**src/rtl/alu_seq_pipe.sv**
```systemverilog
// ---------------------------------------------------------------------------
// alu_seq_pipe
//   Registered WIDTH-bit ALU with valid/ready handshakes on both sides. It
//   sits between the operand mux and the accumulator writeback. Most opcodes
//   finish in one cycle. MUL (shift-add) and DIV (restoring shift-subtract)
//   iterate one bit per cycle. Only one operation is in flight at a time.
//
// Ports
//   clk          rising-edge clock
//   rst_n        asynchronous active-low reset
//   in_valid     operand/opcode bundle valid
//   in_ready     block can accept a bundle (registered)
//   operand_a    first operand
//   operand_b    second operand
//   operation    4-bit opcode
//   out_valid    result bundle valid (registered)
//   out_ready    consumer accepts result
//   result       operation result
//   carry_out    carry / borrow / shifted-out bit / MUL high-half nonzero
//   zero         result == 0
//   sign         result MSB
//   overflow     two's-complement overflow of ADD/SUB
//   div_by_zero  DIV issued with operand_b == 0
// ---------------------------------------------------------------------------
module alu_seq_pipe #(
    parameter int WIDTH = 8,
    parameter int CNT_W = $clog2(WIDTH + 1)
) (
    input  logic             clk,
    input  logic             rst_n,
    input  logic             in_valid,
    output logic             in_ready,
    input  logic [WIDTH-1:0] operand_a,
    input  logic [WIDTH-1:0] operand_b,
    input  logic [3:0]       operation,
    output logic             out_valid,
    input  logic             out_ready,
    output logic [WIDTH-1:0] result,
    output logic             carry_out,
    output logic             zero,
    output logic             sign,
    output logic             overflow,
    output logic             div_by_zero
);

    localparam logic [3:0] OP_ADD  = 4'h0;
    localparam logic [3:0] OP_SUB  = 4'h1;
    localparam logic [3:0] OP_MUL  = 4'h2;
    localparam logic [3:0] OP_DIV  = 4'h3;
    localparam logic [3:0] OP_SHL  = 4'h4;
    localparam logic [3:0] OP_SHR  = 4'h5;
    localparam logic [3:0] OP_ROL  = 4'h6;
    localparam logic [3:0] OP_ROR  = 4'h7;
    localparam logic [3:0] OP_AND  = 4'h8;
    localparam logic [3:0] OP_OR   = 4'h9;
    localparam logic [3:0] OP_XOR  = 4'hA;
    localparam logic [3:0] OP_NOR  = 4'hB;
    localparam logic [3:0] OP_NAND = 4'hC;
    localparam logic [3:0] OP_XNOR = 4'hD;
    localparam logic [3:0] OP_GT   = 4'hE;
    localparam logic [3:0] OP_EQ   = 4'hF;

    localparam logic [CNT_W-1:0] LAST_STEP = CNT_W'(WIDTH - 1);

    typedef enum logic [1:0] {
        IDLE = 2'd0,
        BUSY = 2'd1,
        DONE = 2'd2
    } state_t;

    state_t           state_reg;
    logic             in_ready_reg;
    logic             out_valid_reg;
    logic [WIDTH-1:0] result_reg;
    logic             carry_reg;
    logic             zero_reg;
    logic             sign_reg;
    logic             overflow_reg;
    logic             dbz_reg;

    // Iterative datapath: a_reg is the multiplicand, b_reg the divisor.
    // hi_reg/lo_reg form a 2*WIDTH shift register: for MUL it holds the
    // partial product with the multiplier in the low half; for DIV it holds
    // the partial remainder (hi) and the dividend/quotient (lo).
    logic [WIDTH-1:0] a_reg;
    logic [WIDTH-1:0] b_reg;
    logic [WIDTH-1:0] hi_reg;
    logic [WIDTH-1:0] lo_reg;
    logic [CNT_W-1:0] cnt_reg;
    logic             is_div_reg;

    logic [WIDTH-1:0] hi_next;
    logic [WIDTH-1:0] lo_next;

    // ---------------- single-cycle operations ----------------
    logic [WIDTH-1:0] and_v;
    logic [WIDTH-1:0] or_v;
    logic [WIDTH-1:0] xor_v;

    genvar gi;
    generate
        for (gi = 0; gi < WIDTH; gi++) begin : g_bitwise
            assign and_v[gi] = operand_a[gi] & operand_b[gi];
            assign or_v[gi]  = operand_a[gi] | operand_b[gi];
            assign xor_v[gi] = operand_a[gi] ^ operand_b[gi];
        end
    endgenerate

    logic [WIDTH:0]   sum_w;
    logic [WIDTH:0]   diff_w;
    logic [WIDTH-1:0] alu_res;
    logic             alu_carry;
    logic             alu_ovf;
    logic             alu_dbz;
    logic             start_iter;

    assign sum_w  = {1'b0, operand_a} + {1'b0, operand_b};
    assign diff_w = {1'b0, operand_a} - {1'b0, operand_b};

    // MUL always iterates; DIV iterates unless the divisor is zero, in which
    // case the saturated result below is returned in a single cycle.
    assign start_iter = (operation == OP_MUL) ||
                        ((operation == OP_DIV) && (operand_b != '0));

    always_comb begin
        alu_res   = '0;
        alu_carry = 1'b0;
        alu_ovf   = 1'b0;
        alu_dbz   = 1'b0;
        case (operation)
            OP_ADD: begin
                alu_res   = sum_w[WIDTH-1:0];
                alu_carry = sum_w[WIDTH];
                alu_ovf   = (operand_a[WIDTH-1] == operand_b[WIDTH-1]) &&
                            (sum_w[WIDTH-1] != operand_a[WIDTH-1]);
            end
            OP_SUB: begin
                alu_res   = diff_w[WIDTH-1:0];
                alu_carry = diff_w[WIDTH];
                alu_ovf   = (operand_a[WIDTH-1] != operand_b[WIDTH-1]) &&
                            (diff_w[WIDTH-1] != operand_a[WIDTH-1]);
            end
            OP_MUL: ;
            OP_DIV: begin
                alu_res = '1;
                alu_dbz = 1'b1;
            end
            OP_SHL: begin
                alu_res   = {operand_a[WIDTH-2:0], 1'b0};
                alu_carry = operand_a[WIDTH-1];
            end
            OP_SHR: begin
                alu_res   = {1'b0, operand_a[WIDTH-1:1]};
                alu_carry = operand_a[0];
            end
            OP_ROL: begin
                alu_res   = {operand_a[WIDTH-2:0], operand_a[WIDTH-1]};
                alu_carry = operand_a[WIDTH-1];
            end
            OP_ROR: begin
                alu_res   = {operand_a[0], operand_a[WIDTH-1:1]};
                alu_carry = operand_a[0];
            end
            OP_AND:  alu_res = and_v;
            OP_OR:   alu_res = or_v;
            OP_XOR:  alu_res = xor_v;
            OP_NOR:  alu_res = ~or_v;
            OP_NAND: alu_res = ~and_v;
            OP_XNOR: alu_res = ~xor_v;
            OP_GT:   alu_res = {{(WIDTH-1){1'b0}}, (operand_a > operand_b)};
            OP_EQ:   alu_res = {{(WIDTH-1){1'b0}}, (operand_a == operand_b)};
            default: ;
        endcase
    end

    // ---------------- one MUL / DIV iteration ----------------
    logic [WIDTH:0] mul_sum;
    logic [WIDTH:0] div_shift;
    logic [WIDTH:0] div_trial;
    logic           div_ge;

    always_comb begin
        mul_sum   = {1'b0, hi_reg} + (lo_reg[0] ? {1'b0, a_reg} : {(WIDTH+1){1'b0}});
        div_shift = {hi_reg, lo_reg[WIDTH-1]};
        div_ge    = (div_shift >= {1'b0, b_reg});
        div_trial = div_shift - {1'b0, b_reg};
        if (is_div_reg) begin
            // Remainder stays below the divisor, so WIDTH bits always suffice.
            hi_next = div_ge ? div_trial[WIDTH-1:0] : div_shift[WIDTH-1:0];
            lo_next = {lo_reg[WIDTH-2:0], div_ge};
        end else begin
            hi_next = mul_sum[WIDTH:1];
            lo_next = {mul_sum[0], lo_reg[WIDTH-1:1]};
        end
    end

    // ---------------- control FSM with registered outputs ----------------
    always_ff @(posedge clk or negedge rst_n) begin
        if (!rst_n) begin
            state_reg     <= IDLE;
            in_ready_reg  <= 1'b0;
            out_valid_reg <= 1'b0;
            result_reg    <= '0;
            carry_reg     <= 1'b0;
            zero_reg      <= 1'b0;
            sign_reg      <= 1'b0;
            overflow_reg  <= 1'b0;
            dbz_reg       <= 1'b0;
            a_reg         <= '0;
            b_reg         <= '0;
            hi_reg        <= '0;
            lo_reg        <= '0;
            cnt_reg       <= '0;
            is_div_reg    <= 1'b0;
        end else begin
            case (state_reg)
                IDLE: begin
                    in_ready_reg <= 1'b1;
                    if (in_valid && in_ready_reg) begin
                        in_ready_reg <= 1'b0;
                        if (start_iter) begin
                            state_reg  <= BUSY;
                            cnt_reg    <= '0;
                            a_reg      <= operand_a;
                            b_reg      <= operand_b;
                            is_div_reg <= (operation == OP_DIV);
                            hi_reg     <= '0;
                            lo_reg     <= (operation == OP_DIV) ? operand_a : operand_b;
                        end else begin
                            state_reg     <= DONE;
                            out_valid_reg <= 1'b1;
                            result_reg    <= alu_res;
                            carry_reg     <= alu_carry;
                            zero_reg      <= (alu_res == '0);
                            sign_reg      <= alu_res[WIDTH-1];
                            overflow_reg  <= alu_ovf;
                            dbz_reg       <= alu_dbz;
                        end
                    end
                end
                BUSY: begin
                    hi_reg  <= hi_next;
                    lo_reg  <= lo_next;
                    cnt_reg <= cnt_reg + CNT_W'(1);
                    if (cnt_reg == LAST_STEP) begin
                        state_reg     <= DONE;
                        out_valid_reg <= 1'b1;
                        result_reg    <= lo_next;
                        carry_reg     <= is_div_reg ? 1'b0 : (hi_next != '0);
                        zero_reg      <= (lo_next == '0);
                        sign_reg      <= lo_next[WIDTH-1];
                        overflow_reg  <= 1'b0;
                        dbz_reg       <= 1'b0;
                    end
                end
                DONE: begin
                    if (out_ready) begin
                        state_reg     <= IDLE;
                        out_valid_reg <= 1'b0;
                        in_ready_reg  <= 1'b1;
                    end
                end
                default: begin
                    state_reg     <= IDLE;
                    out_valid_reg <= 1'b0;
                    in_ready_reg  <= 1'b1;
                end
            endcase
        end
    end

    assign in_ready    = in_ready_reg;
    assign out_valid   = out_valid_reg;
    assign result      = result_reg;
    assign carry_out   = carry_reg;
    assign zero        = zero_reg;
    assign sign        = sign_reg;
    assign overflow    = overflow_reg;
    assign div_by_zero = dbz_reg;

endmodule

```
**config.mk**
```make
export PLATFORM = ihp-sg13g2
export DESIGN_NAME = alu_seq_pipe
export DESIGN_NICKNAME = d
export VERILOG_FILES = /design/src/rtl/alu_seq_pipe.sv
export SDC_FILE = /design/constraint.sdc
export NUM_CORES = 1
export LEC_CHECK = 0
export ABC_AREA = 1
export BUFFER_PORTS_ARGS = -buffer_cell sg13g2_buf_2
export CORE_MARGIN = 24
export CORE_UTILIZATION = 60
export DETAILED_ROUTE_END_ITERATION = 10
export GPL_TIMING_DRIVEN = 0
export PLACE_DENSITY = 0.81
export SETUP_SLACK_MARGIN = 0.4
export SYNTH_ARGS = -nofsm -noshare
export SYNTH_HDL_FRONTEND = slang
export SYNTH_SLANG_ARGS = --single-unit
```
**constraint.sdc**
```tcl
create_clock -name clk -period 2.1 [get_ports clk]
set_input_delay 0.21 -clock clk [delete_from_list [all_inputs] [get_ports clk]]
set_output_delay 0.21 -clock clk [all_outputs]
set_load 0.02 [all_outputs]
```
# == After elaboration in Yosys (flattened, before gate mapping) ==
# Index checks and enable logic that the tools add are counted.
# word_totals
regBits,54
inputBits,24
output_inout_bits,15
word_cells,153
# classes
addsub,5
magnitude_cmp,2
eq_ne,28
n_mux,55
bitwise_logic,28
n_reduce_logical,20
# op_table
cell,n
$pmux W8 S15,1
$mux W8,12
$pmux W8 S2,3
$eq A4 B4 Y1 const B,8
$not A8 Y8,3
$mux W1,22
$eq A4 B3 Y1 const B,5
$add A8 B8 Y9,2
$logic_not A8 Y1,2
$reduce_bool A8 Y1,2
$pmux W1 S2,6
$ne A2 B2 Y1 const B,5
$ge A9 B8 Y1,1
$reduce_and A3 Y1,3
$sub A8 B8 Y9,1
$and A1 B1 Y1,8
$eq A4 B2 Y1 const B,2
$eq A8 B8 Y1,1
$gt A8 B8 Y1,1
$mux W2,4
$mux W4,2
$or A1 B1 Y1,8
$pmux W4 S2,1
$reduce_and A4 Y1,2
other kinds (19),33

# == Longest topological paths before layout ==
# Gate-level depths: netlist of the first run.
# logic_depth
word_depth,7
depth_mapped,22
ltp_nobuf,21

# == Worst setup path before layout of the first run ==
# Ideal clock, no wire load.
# synth_path
path_type,input -> register
start,in operand_a[1]
end,reg zero_reg (netlist: zero)
setup_time_ns,0.118
arrival_ns,1.461
required_time_ns,1.982
setup_slack_ns,0.521
stages,19
n_path_buf,1
cell_sequence,buf_8 xor2_1 nand2_2 nand2_1 nand2_2 nand2_1 nand2_2 nand2_1 nand2_2 a21o_1 nand3_1 nand4_1 nor2_2 nand2_1 nor3_2 nand2_1 nor2_2 nor2_2 nor2_2
# synth_between
elab_chain_cells,7
word_cells_on_any_way,15
classes_between,add/sub: 2; order compare: 1; eq/ne: 1; mux: 4; bitwise: 6; reduce/logical: 1
# synth_lines
item,line,rtl
start: declaration,33,"input logic [WIDTH-1:0] operand_a,"
branches (longest 2 deep; another with $sub A8 B8 Y9),--,
$pmux W8 S15 (*),130,case (operation)
$logic_not A8 Y1 (*),234,zero_reg <= (alu_res == '0);
$mux W1 (*),221,if (start_iter) begin
$mux W1 (*),219,if (in_valid && in_ready_reg) begin
$pmux W1 S2 (*),216,case (state_reg)
end signal: assignment,234,
end signal: assignment,250,zero_reg <= (lo_next == '0);
end: declaration,76,logic zero_reg;
# Mark *: on every way between the ends. The select of a mux whose other input is x is not followed.
# A chain may end at the register's enable or synchronous reset.

# == Worst setup path in the final report of the first run ==
# layout_path
start,reg hi_reg[2]
end,reg carry_reg (netlist: carry_out)
# layout_between
elab_chain_cells,7
word_cells_on_any_way,9
classes_between,add/sub: 2; order compare: 1; mux: 5; reduce/logical: 1
# layout_lines
item,line,rtl
start: declaration,87,logic [WIDTH-1:0] hi_reg;
start signal: assignment,242,hi_reg <= hi_next;
$sub A8 B8 Y8 or $ge A9 B8 Y1 (tied branches),"186, 185",
$mux W8,189,hi_next = div_ge ? div_trial[WIDTH-1:0] : div_shift[WIDTH-1:0];
$mux W8 (*),187,if (is_div_reg) begin
$reduce_bool A8 Y1 (*),249,carry_reg <= is_div_reg ? 1'b0 : (hi_next != '0);
$mux W1 (*),249,
$mux W1 (*),245,if (cnt_reg == LAST_STEP) begin
$pmux W1 S2 (*),216,
end signal: assignment,233,carry_reg <= alu_carry;
end signal: assignment,249,
end: declaration,75,logic carry_reg;
# Every way passes the cells marked *; elsewhere a longest branch is shown, timed or not. The select of a mux whose other input is x is not followed.

==> impl_metrics.py, run 1 <==
metrics = {
    "clock_tree": {
        "cts_tree": "done",
        "cts_sinks": 53,
        "clk_path_buf_depth": 2,
        "holdBufCountCts": 0,
        "clock_latency_ns": 0.24,
        "cts_made_buffers": 9,
        "clk_pin_slew_ns": 0.06,
        "h-tree-depth": 3,
        "root_buffer": "buf_4",
    },
    "synthesis": {
        "synth_flop_cell": "dfrbpq_1",
        "ys_seq_area_share_pct": 32.6,
        "ys_types": 36,
        "synth_comb_area_leader": "simple AND/OR/NAND/NOR gates",
        "synth.most_common_cell": "nand2_1",
        "synthXorXnorAreaFrac_pct": 2.73,
        "synth_area_um2": 7970,
        "ys_top_cells_by_count": "116 x nand2_1, 88 x inv_1, 83 x nor2_1",
        "postSynthAreaPerCell_um2": 11.9,
        "yosys.area_share.simple_pct": 35.9,
        "synth_top_cell_area_share_pct": 32.6,
        "syn-num-nets": 694,
        "synth_compound_area_share_pct": 18.0,
        "ys_ff_latch": 53,
        "synth_area_leaders": "dfrbpq_1 33%, nand2_1 11%, nor2_1 7.6%",
        "muxShareOfSynthArea_pct": 0.683,
        "yosysWarningCount": 1,
        "yosysTopAreaCell": "dfrbpq_1",
        "netlist_instances": 670,
    },
    "timing": {
        "max_freq_ghz": 0.540,
        "finalCritPeriodShare_pct": 88.2,
        "setup_tns_ns": 0,
        "period_needed_ns": 1.85,
        "hold_viol": 0,
        "worst_pin_slew_ns": 0.287,
        "fin_skew_ns": 0.00939,
        "drv_fanout": 0,
        "setup_viol": 0,
        "rsz0062_at_grt": "true",
        "slew_headroom_pct": 88.6,
        "finalMaxSlewViolations": 0,
    },
    "global_routing": {
        "overflow": 0,
        "track_usage_pct": 10.3,
        "grt_max_degree": 9,
        "grt_pass1_vias": 4846,
        "antenna_found_initial": 0,
        "grt_pass1_wl_um": 31400,
    },
    "power_and_ir_drop": {
        "ir_worst_vdd_v": 0.0117,
        "powerDensity_nw_per_um2": 589,
        "leakage_nw": 255,
    },
    "detailed_routing": {
        "dr_wl_metal4_um": 2100,
        "drt_iter0_drc": 565,
        "drcViolationCount": 0,
        "drt-metal2-wl_um": 10200,
        "wire_per_inst_um": 25.1,
        "wl_um": 20600,
        "firstDrtPassIters": 7,
        "metal3WireLength_um": 8290,
        "num_vias": 5369,
        "vias_per_cell": 6.53,
        "antenna_left": 0,
    },
    "run_status": {
        "status": "complete, no violations",
    },
    "critical_path": {
        "start_kind": "flop",
        "critical_path_class": "flop to flop",
        "r2r_slack_ns": 0.25,
        "end_kind": "flop",
        "critPathRequiredTime_ns": 2.22,
        "cp_max_fo": 4,
        "arrival_ns": 1.97,
    },
    "floorplan": {
        "die_h_um": 163,
        "die_w_um": 163,
        "ioPinCount": 39,
        "start_util_pct": 63.1,
        "core_area_um2": 12600,
        "taps": 0,
        "row_count": 29,
        "die-area_um2": 26600,
    },
    "placement": {
        "io_buffers": 33,
        "place_inst": 725,
        "dp_hpwl_um": 15100,
        "place.gp.congestion": 0.489,
    },
    "hold_path": {
        "hold_path.class": "input pin to flop",
    },
    "layout": {
        "synthToLayoutAreaGrowth_pct": 17.4,
        "fin_cells": 822,
        "final_nets": 845,
        "layout-drive-gt1-share_pct": 18.9,
        "final.fill_count": 616,
        "diodes": 0,
    },
    "flow_run": {
        "cap_violations": 0,
    },
}
==> repair_timing <==
item / 4_1_cts / 5_1_grt
pin swaps: 9 / 24
endpoints found under the hold margin: 0 / 0
setup endpoints to repair: 12 / 36
gates resized for setup: 13 / 32
setup buffers: 52 / 33
==> cells by family after synthesis <==
group | count (synthesis)
simple gates | 338
compound gates | 145
buf+inv | 116
flops | 53
xor+xnor | 15
mux | 3
==> path summary, 6_finish.rpt <==
check                             start  cells past startpoint         to
min                        operand_a[0]                      3   a_reg[0]
max reg2reg                   hi_reg[2]                     22  carry_out
min reg2reg                   result[4]                      2  result[4]
max in group asynchronous         rst_n                      4   a_reg[2]
min in group asynchronous         rst_n                      2  result[5]
max                           hi_reg[2]                     22  carry_out
==> area by class of cell <==
class / instances / area, um^2 / area share [%]
Multi-Input combinational cell: 501 / 4670 / 49.9
Clock inverter: 3 / 16.3 / 0.175
Timing Repair Buffer: 140 / 1100 / 11.8
Inverter: 92 / 526 / 5.63
Clock buffer: 9 / 131 / 1.40
Sequential cell: 53 / 2610 / 27.9
Buffer: 24 / 298 / 3.18
==> report_power, final <==
group,switching [mW],internal (mW)
Combinational,1.68,1.24
Clock,0.235,0.163
Sequential,0.200,1.99
==> worst max-delay path: stages, from the launching register on <==
cell and delay, ns:
dfrbpq_2 0.20, buf_8 0.07, xnor2_1 0.10, nand3_1 0.13, buf_1 0.10, buf_1 0.06
buf_1 0.06, buf_1 0.06, buf_1 0.06, buf_1 0.06, buf_2 0.07, buf_2 0.08
buf_1 0.07, buf_1 0.06, nand2b_1 0.04, nand2_1 0.05, nor2b_2 0.09, nor2b_2 0.06
nand2_2 0.06, nor2_2 0.08, nand2_2 0.06, nand2_2 0.05, nand2_2 0.04
==> layout by cell type (no fill, tap or decap), drive strengths merged <==
master  instances
nand4           7
nor3           11
xnor2          11
mux2            3
and3            2
or3             1
a21o            4
o21ai          58
nand3          33
inv            95
nand2b          7
xor2            4
nand3b          1
and2            2
nor2           97
nor4            5
buf           173
a21oi          59
a22oi          10
a221oi         14
dfrbpq         53
nor2b          20
and4            1
nand2         149
or2             2
==> metal layers <==
layer	global-route usage, %	vias up	part of all wire, %
Metal1	-	2533	-
Metal2	27.5	2465	50
Metal3	14.8	371	40
Metal4	0.120	0	10
Metal5	0	-	0
==> stage by stage <==
| stage | hold WS (ns) | power [mW] | util [%] | setup slack (ns) | instance area [um^2] |
|---|---|---|---|---|---|
| detailed placement | 0.284 | 4.43 | 66.7 | 0.165 | 8430 |
| floorplan | 0.270 | 3.80 | - | 0.521 | 7970 |
| CTS | 0.157 | 5.15 | 71.2 | 0.306 | 8990 |
| global route | 0.144 | 5.84 | 74.1 | 0.0761 | 9350 |
| global placement | 0.282 | 4.28 | 65.5 | 0.210 | 8270 |
| finish | 0.165 | 5.51 | 74.1 | 0.247 | 9350 |
Power figures use the tool's default switching activity.
==> inputs of run 2 (changes only) <==
Settings changed: CORE_ASPECT_RATIO set to 1.1.
==> run 2 against run 1 <==
Die area about the same. Fmax decreased by 5.5%. Count of clock-buffer cells in the layout unchanged. Combinational power about the same. Total power decreased by 0.11%. Sequential share of layout area increased by 0.22 points. Clock power decreased by 3%. Largest power group unchanged. Largest cell class unchanged.
==> impl_metrics.py, run 2 (synthesis results as in run 1) <==
metrics = {
    "placement": {
        "io_buffers": 33,
        "dp_hpwl_um": 15000,
        "place_ws_ns": 0.144,
        "place.gp.congestion": 0.499,
    },
    "timing": {
        "setup_ws_ns": 0.139,
        "period_needed_ns": 1.96,
        "finalMaxSlewViolations": 0,
        "max_freq_ghz": 0.510,
        "fin_skew_ns": 0.00887,
        "drv_fanout": 0,
        "holdWs_ns": 0.171,
        "slew_headroom_pct": 87.9,
        "setup_viol": 0,
        "finalCritPeriodShare_pct": 93.4,
        "rsz0062_at_grt": "true",
        "worst_pin_slew_ns": 0.303,
        "setup_tns_ns": 0,
        "hold_viol": 0,
    },
    "critical_path": {
        "cp_max_fo": 2,
        "critPathRequiredTime_ns": 2.22,
        "end_kind": "flop",
        "cp_common_cell": "buf_1",
        "slowest_stage": "dfrbpq_2",
        "path_cells": "inv_4, nand2_2, buf_1, buf_1, buf_1, buf_1, buf_1, buf_2, buf_1, buf_1, buf_2, buf_1, buf_1, buf_2, buf_8, xnor2_1, a21oi_2, a21oi_2, nand2_2, nor2_2, nand2_2, nand2_2, nand2_2",
        "start_kind": "flop",
        "critical_path_class": "flop to flop",
        "arrival_ns": 2.08,
        "crit_path_max_incr_delay_ns": 0.21,
    },
    "power_and_ir_drop": {
        "switching_share_pct": 38.3,
        "intPower_mw": 3.40,
        "clockPowerShare_pct": 7.0,
        "powerDensity_nw_per_um2": 593,
        "power.switching_mw": 2.10,
        "total_power_mw": 5.50,
        "combPwrFrac_pct": 53.2,
        "ir_worst_vdd_v": 0.00922,
        "p_seq_share_pct": 39.8,
        "leakage_nw": 268,
    },
    "detailed_routing": {
        "num_vias": 5328,
        "drcViolationCount": 0,
        "wire_per_inst_um": 25.2,
        "drt_iter0_drc": 588,
        "vias_per_cell": 6.55,
        "antenna_left": 0,
        "dr_wl_metal4_um": 2280,
        "firstDrtPassIters": 5,
        "metal3WireLength_um": 8100,
        "drt-metal2-wl_um": 10200,
        "wl_um": 20500,
    },
    "floorplan": {
        "core_area_um2": 12800,
        "taps": 0,
        "row_count": 31,
        "die-area_um2": 26700,
        "die_w_um": 158,
        "ioPinCount": 39,
        "start_util_pct": 62.1,
        "die_h_um": 169,
    },
    "layout": {
        "layout_common_cells": "111 x nand2_1, 110 x buf_1, 86 x inv_1, 78 x nor2_1, 58 x o21ai_1",
        "layout_commonest_cell": "nand2_1",
        "diodes": 0,
        "layout-drive-gt1-share_pct": 17.6,
        "synthToLayoutAreaGrowth_pct": 16.4,
        "post-route-util_pct": 72.3,
        "final_nets": 837,
    },
    "global_routing": {
        "grt_max_degree": 9,
        "overflow": 0,
        "grt_pass1_vias": 4783,
        "grt_pass1_wl_um": 31000,
        "antenna_found_initial": 0,
        "track_usage_pct": 10.2,
    },
    "clock_tree": {
        "h-tree-depth": 3,
        "clock_latency_ns": 0.23,
        "cts_sinks": 53,
        "clk_pin_slew_ns": 0.05,
        "holdBufCountCts": 0,
        "cts_tree": "done",
        "root_buffer": "buf_4",
        "cts_made_buffers": 9,
        "clk_path_buf_depth": 2,
    },
    "flow_run": {
        "cap_violations": 0,
    },
    "hold_path": {
        "hold_path.class": "input pin to flop",
    },
    "run_status": {
        "status": "complete, no violations",
    },
}
-- run 2: cell count changes in the layout (fill, tap and decap cells not counted) --
cell      change
buf_1         -3
nand2_1       +2
nor2_2        -3
dfrbpq_2      -1
buf_4         -1
inv_2         -1
dfrbpq_1      +1
nor2_1        +3
nand2_2       -2
buf_2         -5
inv_1         +1
buf_8         +1
-- run 2: layer usage --
| metal | GRT usage, % | up-vias | share of wire [%] |
|---|---|---|---|
| Metal1 | - | 2515 | - |
| Metal3 | 14.2 | 368 | 39 |
| Metal2 | 27.1 | 2441 | 49 |
| Metal4 | 0.659 | 4 | 11 |
| Metal5 | 0 | - | 0.049 |
-- run 2: layout make-up --
cell class	instances	area, um^2
fillers	655	3550
clock buffers	9	131
flip-flops and latches	53	2610
plain buffers	24	298
inverters	92	524
clock inverters	3	16.3
multi-input cells	501	4650
repair buffers	132	1050
-- run 2: repair_timing --
item / 4_1_cts / 5_1_grt
pin swaps: 3 / 17
setup buffers: 51 / 26
resized for setup: 11 / 26
endpoints found under the setup margin: 12 / 26
-- run 2: per-stage QoR --
stage	instance area, um^2	instances
floorplan	7970	670
global placement	8270	703
detailed placement	8430	725
CTS	8980	788
global route	9270	814
finish	9270	814
-- run 2: power groups by stage --
| stage | sequential, mW | clock [mW] | combinational [mW] |
|---|---|---|---|
| final | 2.19 | 0.387 | 2.92 |
| after global routing | 2.22 | 0.425 | 3.20 |
| after CTS | 2.18 | 0.391 | 2.50 |
| after detailed placement | 2.20 | 0 | 2.22 |
| after global placement | 2.18 | 0 | 2.10 |
| after floorplan | 2.21 | 0 | 1.60 |
-- run 2: worst max-delay path: cells and delay by family (launching register included) --
family                    cells  cell delay, ns
xor gates and xnor gates      1            0.10
DFF                           1            0.21
AOI/OAI and AO/OA             2            0.18
buffers and inverters        14            1.01
and+or+nand+nor               6            0.34
-- run 2: worst paths after layout --
check / startpoint / cells past startpoint / slack [ns] / endpoint
min in group asynchronous: rst_n / 2 / 0.35 / hi_reg[6]
worst min-delay path: operand_a[0] / 3 / 0.17 / a_reg[0]
worst min register to register: result[5] / 2 / 0.30 / result[5]
worst max register to register: lo_reg[7] / 23 / 0.14 / carry_out
max in group asynchronous: rst_n / 4 / 1.14 / lo_reg[1]
worst max-delay path: lo_reg[7] / 23 / 0.14 / carry_out
==> inputs of run 3 (changes only) <==
Settings changed: CORE_UTILIZATION 60 to 38, PLACE_DENSITY 0.81 to not set.
==> run 3 against run 2 <==
Routed wire length up 0.20%. Fmax up 5.6%. Largest power group unchanged. Sequential share of layout area about the same. Setup slack better by 0.10 ns. Via count down 6.4%. Total power barely moved. Non-clock buffer count fell by 11. Die area up 40%. Clock skew fell by 0.0031 ns. Combinational power fell by 7%. Utilization down 27 points.
==> impl_metrics.py, run 3 (synthesis results as in run 1) <==
metrics = {
    "timing": {
        "slew_headroom_pct": 87.4,
        "fin_skew_ns": 0.00579,
        "finalMaxSlewViolations": 0,
        "setup_ws_ns": 0.243,
        "drv_fanout": 0,
        "period_needed_ns": 1.86,
        "worst_pin_slew_ns": 0.316,
        "finalCritPeriodShare_pct": 88.4,
        "hold_viol": 0,
        "max_freq_ghz": 0.539,
        "setup_viol": 0,
        "rsz0062_at_grt": "true",
        "holdWs_ns": 0.219,
        "setup_tns_ns": 0,
    },
    "critical_path": {
        "r2r_end": "carry_out",
        "r2r_slack_ns": 0.24,
        "start_kind": "flop",
        "end_kind": "flop",
        "reg2reg_from": "hi_reg[0]",
        "cp_common_cell": "buf_1",
        "arrival_ns": 1.92,
        "critical_path_class": "flop to flop",
        "cp_max_fo": 3,
        "path_cells": "inv_4, nand2_2, buf_1, buf_1, buf_2, buf_1, buf_1, buf_1, buf_1, buf_1, buf_1, buf_1, buf_1, nor2b_2, xnor2_1, a21oi_2, a21oi_2, nand2_2, nor2_2, nand2_2, nand2_2, nand2_2",
        "critPathRequiredTime_ns": 2.16,
        "rr_worst_depth": 22,
        "slowest_stage": "dfrbpq_2",
        "crit_path_max_incr_delay_ns": 0.21,
    },
    "clock_tree": {
        "cts_made_buffers": 9,
        "cts_sinks": 53,
        "h-tree-depth": 3,
        "root_buffer": "buf_8",
        "cts_tree": "done",
        "clk_pin_slew_ns": 0.03,
        "clk_path_buf_depth": 2,
        "clock_latency_ns": 0.18,
        "holdBufCountCts": 0,
    },
    "floorplan": {
        "start_util_pct": 39.2,
        "die_w_um": 186,
        "die_h_um": 200,
        "ioPinCount": 39,
        "die-area_um2": 37200,
        "row_count": 39,
        "core_area_um2": 20300,
        "taps": 0,
    },
    "placement": {
        "dp_hpwl_um": 15900,
        "place_ws_ns": 0.153,
        "place.gp.congestion": 0.473,
        "io_buffers": 33,
    },
    "detailed_routing": {
        "num_vias": 4989,
        "drt_iter0_drc": 336,
        "antenna_left": 0,
        "top_layer_used": "Metal4",
        "dr_wl_metal4_um": 1200,
        "wire_per_inst_um": 25.6,
        "vias_per_cell": 6.21,
        "drcViolationCount": 0,
        "wl_um": 20600,
        "firstDrtPassIters": 4,
        "metal3WireLength_um": 8430,
        "drt-metal2-wl_um": 11000,
    },
    "run_status": {
        "status": "complete, no violations",
    },
    "global_routing": {
        "antenna_found_initial": 0,
        "grt_pass1_vias": 4768,
        "grt_max_degree": 9,
        "track_usage_pct": 7.30,
        "overflow": 0,
        "grt_pass1_wl_um": 31100,
    },
    "hold_path": {
        "hold_depth": 3,
        "holdPathEnd": "a_reg[0]",
        "min-delay-start": "operand_a[0]",
        "hold_path.class": "input pin to flop",
    },
    "power_and_ir_drop": {
        "ir_worst_vdd_v": 0.0101,
        "power.switching_mw": 2.04,
        "combPwrFrac_pct": 49.6,
        "leakage_nw": 725,
        "powerDensity_nw_per_um2": 593,
        "p_seq_share_pct": 39.8,
        "intPower_mw": 3.46,
        "switching_share_pct": 37.0,
        "clockPowerShare_pct": 10.5,
    },
    "layout": {
        "diodes": 0,
        "final.fill_count": 1313,
        "synthToLayoutAreaGrowth_pct": 16.4,
        "layout_commonest_cell": "nand2_1",
        "regArea_um2": 2610,
        "multi_input_area_um2": 4670,
        "final_nets": 826,
        "layout-drive-gt1-share_pct": 18.3,
        "layout_common_cells": "109 x nand2_1, 98 x buf_1, 86 x inv_1, 78 x nor2_1, 58 x o21ai_1",
    },
    "flow_run": {
        "cap_violations": 0,
    },
}
-- run 3: layer usage --
layer	GRT usage [%]	up-vias
Metal5	0	-
Metal2	18.9	2301
Metal3	10.9	198
Metal4	0.315	0
Metal1	-	2490
-- run 3: worst max-delay path by stage --
stage | startpoint | endpoint | slack (ns) | cells past startpoint
6_report | hi_reg[0] | carry_out | 0.24 | 22
5_1_grt | hi_reg[0] | carry_out | 0.12 | 22
4_1_cts | hi_reg[0] | lo_reg[0] | 0.33 | 19
3_5_place_dp | operation[0] | zero | 0.15 | 20
3_3_place_gp | operation[0] | zero | 0.18 | 20
2_1_floorplan | operand_a[1] | zero | 0.52 | 19
-- run 3: power groups by stage --
| stage | logic [mW] | clock network, mW | registers [mW] |
|---|---|---|---|
| floorplan | 1.60 | 0 | 2.21 |
| global placement | 2.13 | 0 | 2.19 |
| detailed placement | 2.21 | 0 | 2.19 |
| CTS | 2.50 | 0.585 | 2.19 |
| global route | 2.99 | 0.613 | 2.23 |
| finish | 2.73 | 0.580 | 2.19 |
-- run 3: final cells by class --
| type | instances | area share (%) |
|---|---|---|
| Buffer | 24 | 3.11 |
| Clock buffer | 9 | 2.29 |
| Clock inverter | 3 | 0.176 |
| Inverter | 92 | 5.65 |
| Multi-Input combinational cell | 501 | 50.3 |
| Sequential cell | 53 | 28.1 |
| Timing Repair Buffer | 121 | 10.4 |
-- run 3: repair_timing --
action | in CTS | in global routing
pin swaps | 9 | 22
setup endpoints to repair | 8 | 35
gates resized for setup | 15 | 24
setup buffers | 43 | 21
-- run 3: through the flow --
| step | instances | area [um^2] | total power, mW | util [%] |
|---|---|---|---|---|
| finish | 803 | 9280 | 5.50 | 45.7 |
| detailed placement | 727 | 8440 | 4.41 | 41.6 |
| global placement | 703 | 8270 | 4.32 | 40.7 |
| floorplan | 670 | 7970 | 3.80 | - |
| CTS | 782 | 9030 | 5.27 | 44.5 |
| global route | 803 | 9280 | 5.83 | 45.7 |
-- run 3: critical path: cells and delay by family, from the launching register on --
| kind | cells | cell delay, ns |
|---|---|---|
| AO/OA/AOI/OAI | 2 | 0.19 |
| flip-flops | 1 | 0.21 |
| buffers and inverters | 12 | 0.80 |
| XOR/XNOR | 1 | 0.10 |
| AND/OR/NAND/NOR | 7 | 0.44 |
